[config.mk]
export PLATFORM = asap7
export DESIGN_NAME = instr_fetch_stage
export DESIGN_NICKNAME = d
export VERILOG_FILES = /design/src/rtl/fetch_pkg.sv /design/src/rtl/instr_mem.sv /design/src/rtl/instr_fetch_stage.sv
export SDC_FILE = /design/constraint.sdc
export NUM_CORES = 2
export LEC_CHECK = 0
export BUFFER_PORTS_ARGS = -buffer_cell BUFx2_ASAP7_75t_R
export CAP_MARGIN = 40
export CORE_UTILIZATION = 59
export CORNER = BC
export CTS_BUF_LIST = BUFx16f_ASAP7_75t_R
export DETAILED_ROUTE_END_ITERATION = 8
export MAX_ROUTING_LAYER = M5
export PLACE_DENSITY = 0.84
export SLEW_MARGIN = 15
export SYNTH_ARGS = -nofsm -noshare
export SYNTH_HDL_FRONTEND = slang
export SYNTH_SLANG_ARGS = --single-unit
[constraint.sdc]
# times in ps, capacitances in fF
create_clock -name clk -period 530 [get_ports clk]
set_input_delay 53 -clock clk [delete_from_list [all_inputs] [get_ports clk]]
set_output_delay 53 -clock clk [all_outputs]
set_load 3 [all_outputs]
[src/rtl/fetch_pkg.sv]
// fetch_pkg: shared sizing and encoding constants for the instruction
// fetch stage and its instruction memory.
package fetch_pkg;
  localparam int INSTR_W = 32;
  localparam int PC_W    = 8;
  localparam int DEPTH   = 128;
  localparam int ADDR_W  = $clog2(DEPTH);
  localparam int CNT_W   = 16;

  // PC value the PC register holds while in reset; it is never fetched.
  localparam logic [PC_W-1:0]    RESET_PC  = 8'hFF;
  // Bubble encoding (MOV r0,r0).
  localparam logic [INSTR_W-1:0] NOP_INSTR = 32'hE1A00000;
endpackage

[src/rtl/instr_mem.sv]
// instr_mem: DEPTH x INSTR_W instruction memory.
//   clk    - write clock (rising edge)
//   we     - write enable
//   waddr  - write address
//   wdata  - write data
//   raddr  - combinational read address
//   rdata  - combinational read data
// A write and a read of the same address in one cycle return the old word;
// the new word is visible from the following cycle.
module instr_mem
  import fetch_pkg::*;
(
  input  logic               clk,
  input  logic               we,
  input  logic [ADDR_W-1:0]  waddr,
  input  logic [INSTR_W-1:0] wdata,
  input  logic [ADDR_W-1:0]  raddr,
  output logic [INSTR_W-1:0] rdata
);

  logic [INSTR_W-1:0] mem [DEPTH];

  always_ff @(posedge clk) begin
    if (we) begin
      mem[waddr] <= wdata;
    end
  end

  assign rdata = mem[raddr];

endmodule

[src/rtl/instr_fetch_stage.sv]
// instr_fetch_stage: reads the word addressed by PC_Current from the
// instruction memory and registers it with its PC into the IF/ID register.
//   clk, rst              - clock, asynchronous active-high reset
//   PC_Current            - PC from the PC register
//   imem_we/waddr/wdata   - loader write port into the instruction memory
//   flush                 - kill the instruction held in IF/ID
//   id_ready              - decode accepts IF/ID this cycle
//   id_valid/instr/pc     - IF/ID register contents
//   pc_hold               - combinational enable-inhibit for the PC register
//   fetch_fault           - sticky out-of-range fetch flag
//   fetch_count           - saturating count of valid instructions captured
module instr_fetch_stage
  import fetch_pkg::*;
(
  input  logic               clk,
  input  logic               rst,
  input  logic [PC_W-1:0]    PC_Current,
  input  logic               imem_we,
  input  logic [ADDR_W-1:0]  imem_waddr,
  input  logic [INSTR_W-1:0] imem_wdata,
  input  logic               flush,
  input  logic               id_ready,
  output logic               id_valid,
  output logic [INSTR_W-1:0] id_instr,
  output logic [PC_W-1:0]    id_pc,
  output logic               pc_hold,
  output logic               fetch_fault,
  output logic [CNT_W-1:0]   fetch_count
);

  localparam logic [PC_W-1:0] DEPTH_PC = PC_W'(DEPTH);

  function automatic logic [CNT_W-1:0] sat_inc(input logic [CNT_W-1:0] c);
    return (c == {CNT_W{1'b1}}) ? c : c + CNT_W'(1);
  endfunction

  logic [INSTR_W-1:0] rdata_p0;
  logic               fetch_ok_p0;
  logic               out_of_range_p0;
  logic               stall;

  logic               vld_p1;
  logic [INSTR_W-1:0] instr_p1;
  logic [PC_W-1:0]    pc_p1;
  logic               fault_q;
  logic [CNT_W-1:0]   count_q;

  instr_mem u_imem (
    .clk   (clk),
    .we    (imem_we),
    .waddr (imem_waddr),
    .wdata (imem_wdata),
    .raddr (PC_Current[ADDR_W-1:0]),
    .rdata (rdata_p0)
  );

  // ---- p0: combinational fetch at PC_Current ----
  // Out-of-range PCs must never alias onto a wrapped memory index.
  assign out_of_range_p0 = (PC_Current >= DEPTH_PC) && (PC_Current != RESET_PC);
  assign fetch_ok_p0     = (PC_Current != RESET_PC) && (PC_Current < DEPTH_PC);

  // Bubbles never stall, so id_ready only matters while IF/ID is valid.
  assign stall   = vld_p1 && !id_ready;
  assign pc_hold = stall && !flush;

  // ---- p1: IF/ID register ----
  always_ff @(posedge clk or posedge rst) begin
    if (rst) begin
      vld_p1   <= 1'b0;
      instr_p1 <= NOP_INSTR;
      pc_p1    <= RESET_PC;
      fault_q  <= 1'b0;
      count_q  <= '0;
    end else if (flush) begin
      vld_p1   <= 1'b0;
      instr_p1 <= NOP_INSTR;
      pc_p1    <= PC_Current;
    end else if (!stall) begin
      vld_p1   <= fetch_ok_p0;
      instr_p1 <= fetch_ok_p0 ? rdata_p0 : NOP_INSTR;
      pc_p1    <= PC_Current;
      if (fetch_ok_p0) begin
        count_q <= sat_inc(count_q);
      end
      if (out_of_range_p0) begin
        fault_q <= 1'b1;
      end
    end
  end

  assign id_valid    = vld_p1;
  assign id_instr    = instr_p1;
  assign id_pc       = pc_p1;
  assign fetch_fault = fault_q;
  assign fetch_count = count_q;

endmodule

==> metrics.md <==
| Metric | Value |
|---|---|
| Total overflow reported by the global router | `0` |
| Core outline area | `0.00464 sq mm` |
| Number of DRC markers after the initial detailed-route iteration | `5,370` |
| Critical Path Source Type | `input port` |
| Peak fanout along the critical path | `74` |
| Wire length of the first global-routing pass | `103,000 microns` |
| CP max-delay cell | `BUFx3` |
| R2R Path End | `id_instr[8]` |
| Most crowded layer after global routing | `M2` |
| Instance count of the mapped netlist | `21.6k` |
| Count of port buffers added during placement | `110` |
| Critical Setup Path Class | `input port to flip-flop` |
| Footprint of the flip-flops and latches | `0.00122 sq mm` |
| Setup slack of the critical path after layout | `94.7 ps` |
| Post-layout utilization of the core | `59.9%` |
| Max-capacitance violation count | `0` |
| Clock tree root buffer cell | `BUFx16f` |
| Die width | `70.2 microns` |
| Mapped Area | `0.00275 sq mm` |
| Die Height | `70.2 microns` |
| Area Growth Syn to Fin | `1.13%` |
| Initial core utilization | `59.2%` |
| Setup Viol. Count Final | `0` |
| Sort of element at the end of the critical path | `flip-flop` |
| Cell repeated most along the worst path | `OA211x2` |
| Accumulated negative setup slack | `0 ps` |
| Arrival time at the worst endpoint | `524 ps` |
| PnR Total Power | `0.0295 W` |
| CTS Buffer Depth | `4` |
| Delay contributed by the slowest stage of the critical path | `53 ps` |
| Worst vdd rail ir drop | `0.00636 V` |
| First-pass iteration count of the detailed router | `6` |
| Yosys reg bits | `4,154` |
| Headroom to the max-slew limit | `7.64%` |
| Fill cell count | `21.9k` |
| Cell depth of the worst hold path | `3` |
| Slew at the pin with the worst max-slew slack | `296 ps` |
| Number of global-route vias before repair | `164k` |
| # IOs | `111` |
| Footprint of the multi-input gates | `0.00131 sq mm` |
| Count of warnings emitted by yosys | `1` |
| Number of distinct standard cells referenced by the synthesized netlist | `36` |
| Skew final | `15.0 ps` |
| Endpoint, Worst Hold | `u_imem.mem[69][18]` |
| Antenna diodes | `0` |
| CTS clock-pin slew for the worst setup and hold paths | `13 ps` |
| Hold Worst Slack | `17.5 ps` |
| M3 Usage GRT | `34.6%` |
| Post-Place Setup Slack | `49.6 ps` |
| Hold Path Origin | `imem_wdata[18]` |
| Mapped Avg Cell Area | `0.127 sq um` |
| M4 demand-to-capacity share in global routing | `5.06%` |
| Share of layout cells above drive strength 1 | `18.5%` |
| Cells along the critical path | `BUFx8 -> INVx6 -> BUFx24 -> BUFx3 -> OA211x2 -> OR3x1 -> AO21x1 -> AO21x1 -> OA211x2 -> OR3x1 -> OA211x2` |
| Result of the run | `completed` |
| Clock period minus final worst setup slack | `435 ps` |
| Unrepaired setup endpoints after global routing | `false` |
| Share of synthesized area occupied by flip-flops and latches | `44.3%` |
| Die Footprint | `0.00493 sq mm` |
| Routed Antenna Nets | `0` |
| Clock sink count | `4,154` |
| Row cnt | `252` |
| Final layout net count | `20.5k` |
| Number of buffers created by CTS | `205` |
| Logic depth of the worst register-to-register path | `5` |
| Data required time at the worst endpoint | `618 ps` |
| Post-CTS Setup Repair Bufs | `0` |
| Setup slack of the worst register-to-register path | `256 ps` |
| Global placer's final weighted congestion | `0.680` |
| TritonCTS clock tree | `built` |
| Largest net degree at the start of global routing | `95` |
| Max Clock Freq | `2300 MHz` |
| Clock insertion delay at the later pin of the skew report | `110 ps` |
| Number of hold violations in the final report | `0` |
| Type of the most critical hold path | `input port to flip-flop` |
| Part of the cycle the worst path needs | `82.1%` |
| Global router's overall resource usage | `21.9%` |
| Post-route DRC | `0` |
| Cell area power density | `10,600 mW/mm^2` |
| M2 capacity usage during global routing | `39.8%` |
| Final count of pins violating max slew | `0` |
| Vias per std cell | `9.03` |
| H-Tree Depth | `4` |
| Static Leakage | `1730 nW` |
| Reg2Reg Launch Point | `id_valid` |
| Final routed wire length divided by cell count | `3.39 microns` |
| Vias after detailed routing | `193k` |
| Routed Wire Length | `72,600 microns` |
| HPWL after detailed placement | `45,300 microns` |
critical path: cells and delay by family:
family / cells / cell delay, ps
buf+inv: 4 / 160
compound gates: 5 / 137
simple gates: 2 / 44
registers in the layout, indices dropped and copies added (netlist names):
name / count
id_instr: 32
u_imem.mem: 4096
id_pc: 8
fetch_count: 16
fetch_fault: 1
id_valid: 1
cell type report:
cell class / instances / share of cell area [%]
Timing Repair Buffer: 830 / 3.05
Clock buffer: 221 / 2.55
Tie cell: 58 / 0.0914
Multi-Input combinational cell: 14000 / 47.3
Inverter: 1243 / 1.97
Clock inverter: 157 / 0.445
Tap cell: 758 / 0.796
Sequential cell: 4154 / 43.8
Yosys cell counts:
master | n | share of area (%)
BUFx4f | 11 | 0.047
XNOR2x2 | 12 | 0.070
AO22x1 | 2 | 0.0096
DFFHQNx1 | 4096 | 44
AO33x2 | 51 | 0.27
AOI221x1 | 3 | 0.022
AO221x1 | 108 | 0.57
OR5x1 | 17 | 0.072
INVx3 | 1 | 0.0027
AND2x2 | 692 | 2.2
AND4x1 | 75 | 0.28
AO21x1 | 4733 | 15
OA211x2 | 1387 | 5.9
AND3x1 | 141 | 0.45
BUFx2 | 2050 | 5.4
INVx2 | 1 | 0.0021
NOR2x1 | 4097 | 13
BUFx12f | 1 | 0.0096
AO32x1 | 26 | 0.11
TIEHIx1 | 1 | 0.0016
NAND2x1 | 1351 | 4.3
INVx1 | 1241 | 2.0
OAI21x1 | 167 | 0.71
AOI211x1 | 176 | 1.1
AND5x1 | 1 | 0.0042
BUFx6f | 16 | 0.085
BUFx3 | 106 | 0.34
AOI22x1 | 78 | 0.41
AOI21x1 | 4 | 0.017
OR4x1 | 202 | 0.75
DFFASRHQNx1 | 58 | 0.80
OA33x2 | 102 | 0.54
OR3x1 | 194 | 0.62
OR2x2 | 262 | 0.83
OA21x2 | 103 | 0.38
NOR3x1 | 1 | 0.0058
how the worst max path moves through the flow:
stage                     slack (ps)           end     startpoint
after floorplan                  252  id_instr[27]  PC_Current[1]
after global placement            49  id_instr[31]  PC_Current[0]
after detailed placement          50  id_instr[31]  PC_Current[0]
after CTS                         97       pc_hold       id_valid
after global routing              86  id_instr[31]  PC_Current[0]
final                             95  id_instr[31]  PC_Current[0]
per-stage QoR:
| step | instances | cell area (sq um) |
|---|---|---|
| 2_1_floorplan | 21600 | 2750 |
| 3_3_place_gp | 20900 | 2680 |
| 3_5_place_dp | 20900 | 2680 |
| 4_1_cts | 21400 | 2780 |
| 5_1_grt | 21400 | 2780 |
| 6_report | 21400 | 2780 |
kinds of logic after synthesis:
| logic type | share of synthesized area, % |
|---|---|
| buffers and inverters | 7.90 |
| AND/OR/NAND/NOR | 22.6 |
| flip-flops | 44.3 |
| other | 0.00159 |
| XOR/XNOR | 0.0701 |
| AO/OA/AOI/OAI | 25.1 |
layer usage:
layer	vias to the layer above	wire [microns]
M1	69500	-
M2	106000	22800
M3	17200	34700
M4	1139	13300
M5	0	1850
M6	0	0
M7	-	0
what timing repair did:
item | 4_1_cts | 5_1_grt
gates resized for setup | 0 | 0
setup endpoints to repair | 0 | 0
hold buffers | 126 | 2
endpoints found under the hold margin | 823 | 2
power breakdown:
group	internal, W	switching (W)	total, W
Combinational	0.00305	0.00244	0.00549
Clock	0.00395	0.00434	0.00829
Sequential	0.0144	0.00128	0.0157
layout by cell type (no fill, tap or decap), types with 17 or more instances in the layout:
cell type and n:
DFFASRHQNx1 58, OA21x2 103, BUFx16f 231, AO33x2 51, INVx3 27, DFFHQNx1 4096
BUFx6f 201, AO32x1 26, AND4x1 75, BUFx2 201, OR5x1 17, OR2x2 262
OR4x1 202, AND2x2 691, AOI211x1 176, OR3x1 194, NAND2x1 1349, OA33x2 102
AO21x1 4733, NOR2x1 4095, INVx1 1272, OAI21x1 167, INVx2 77, AO221x1 108
OA211x2 1387, TIEHIx1 58, BUFx3 409, AOI22x1 78, AND3x1 112, AND3x2 28
(Power assumes the default switching activity.)
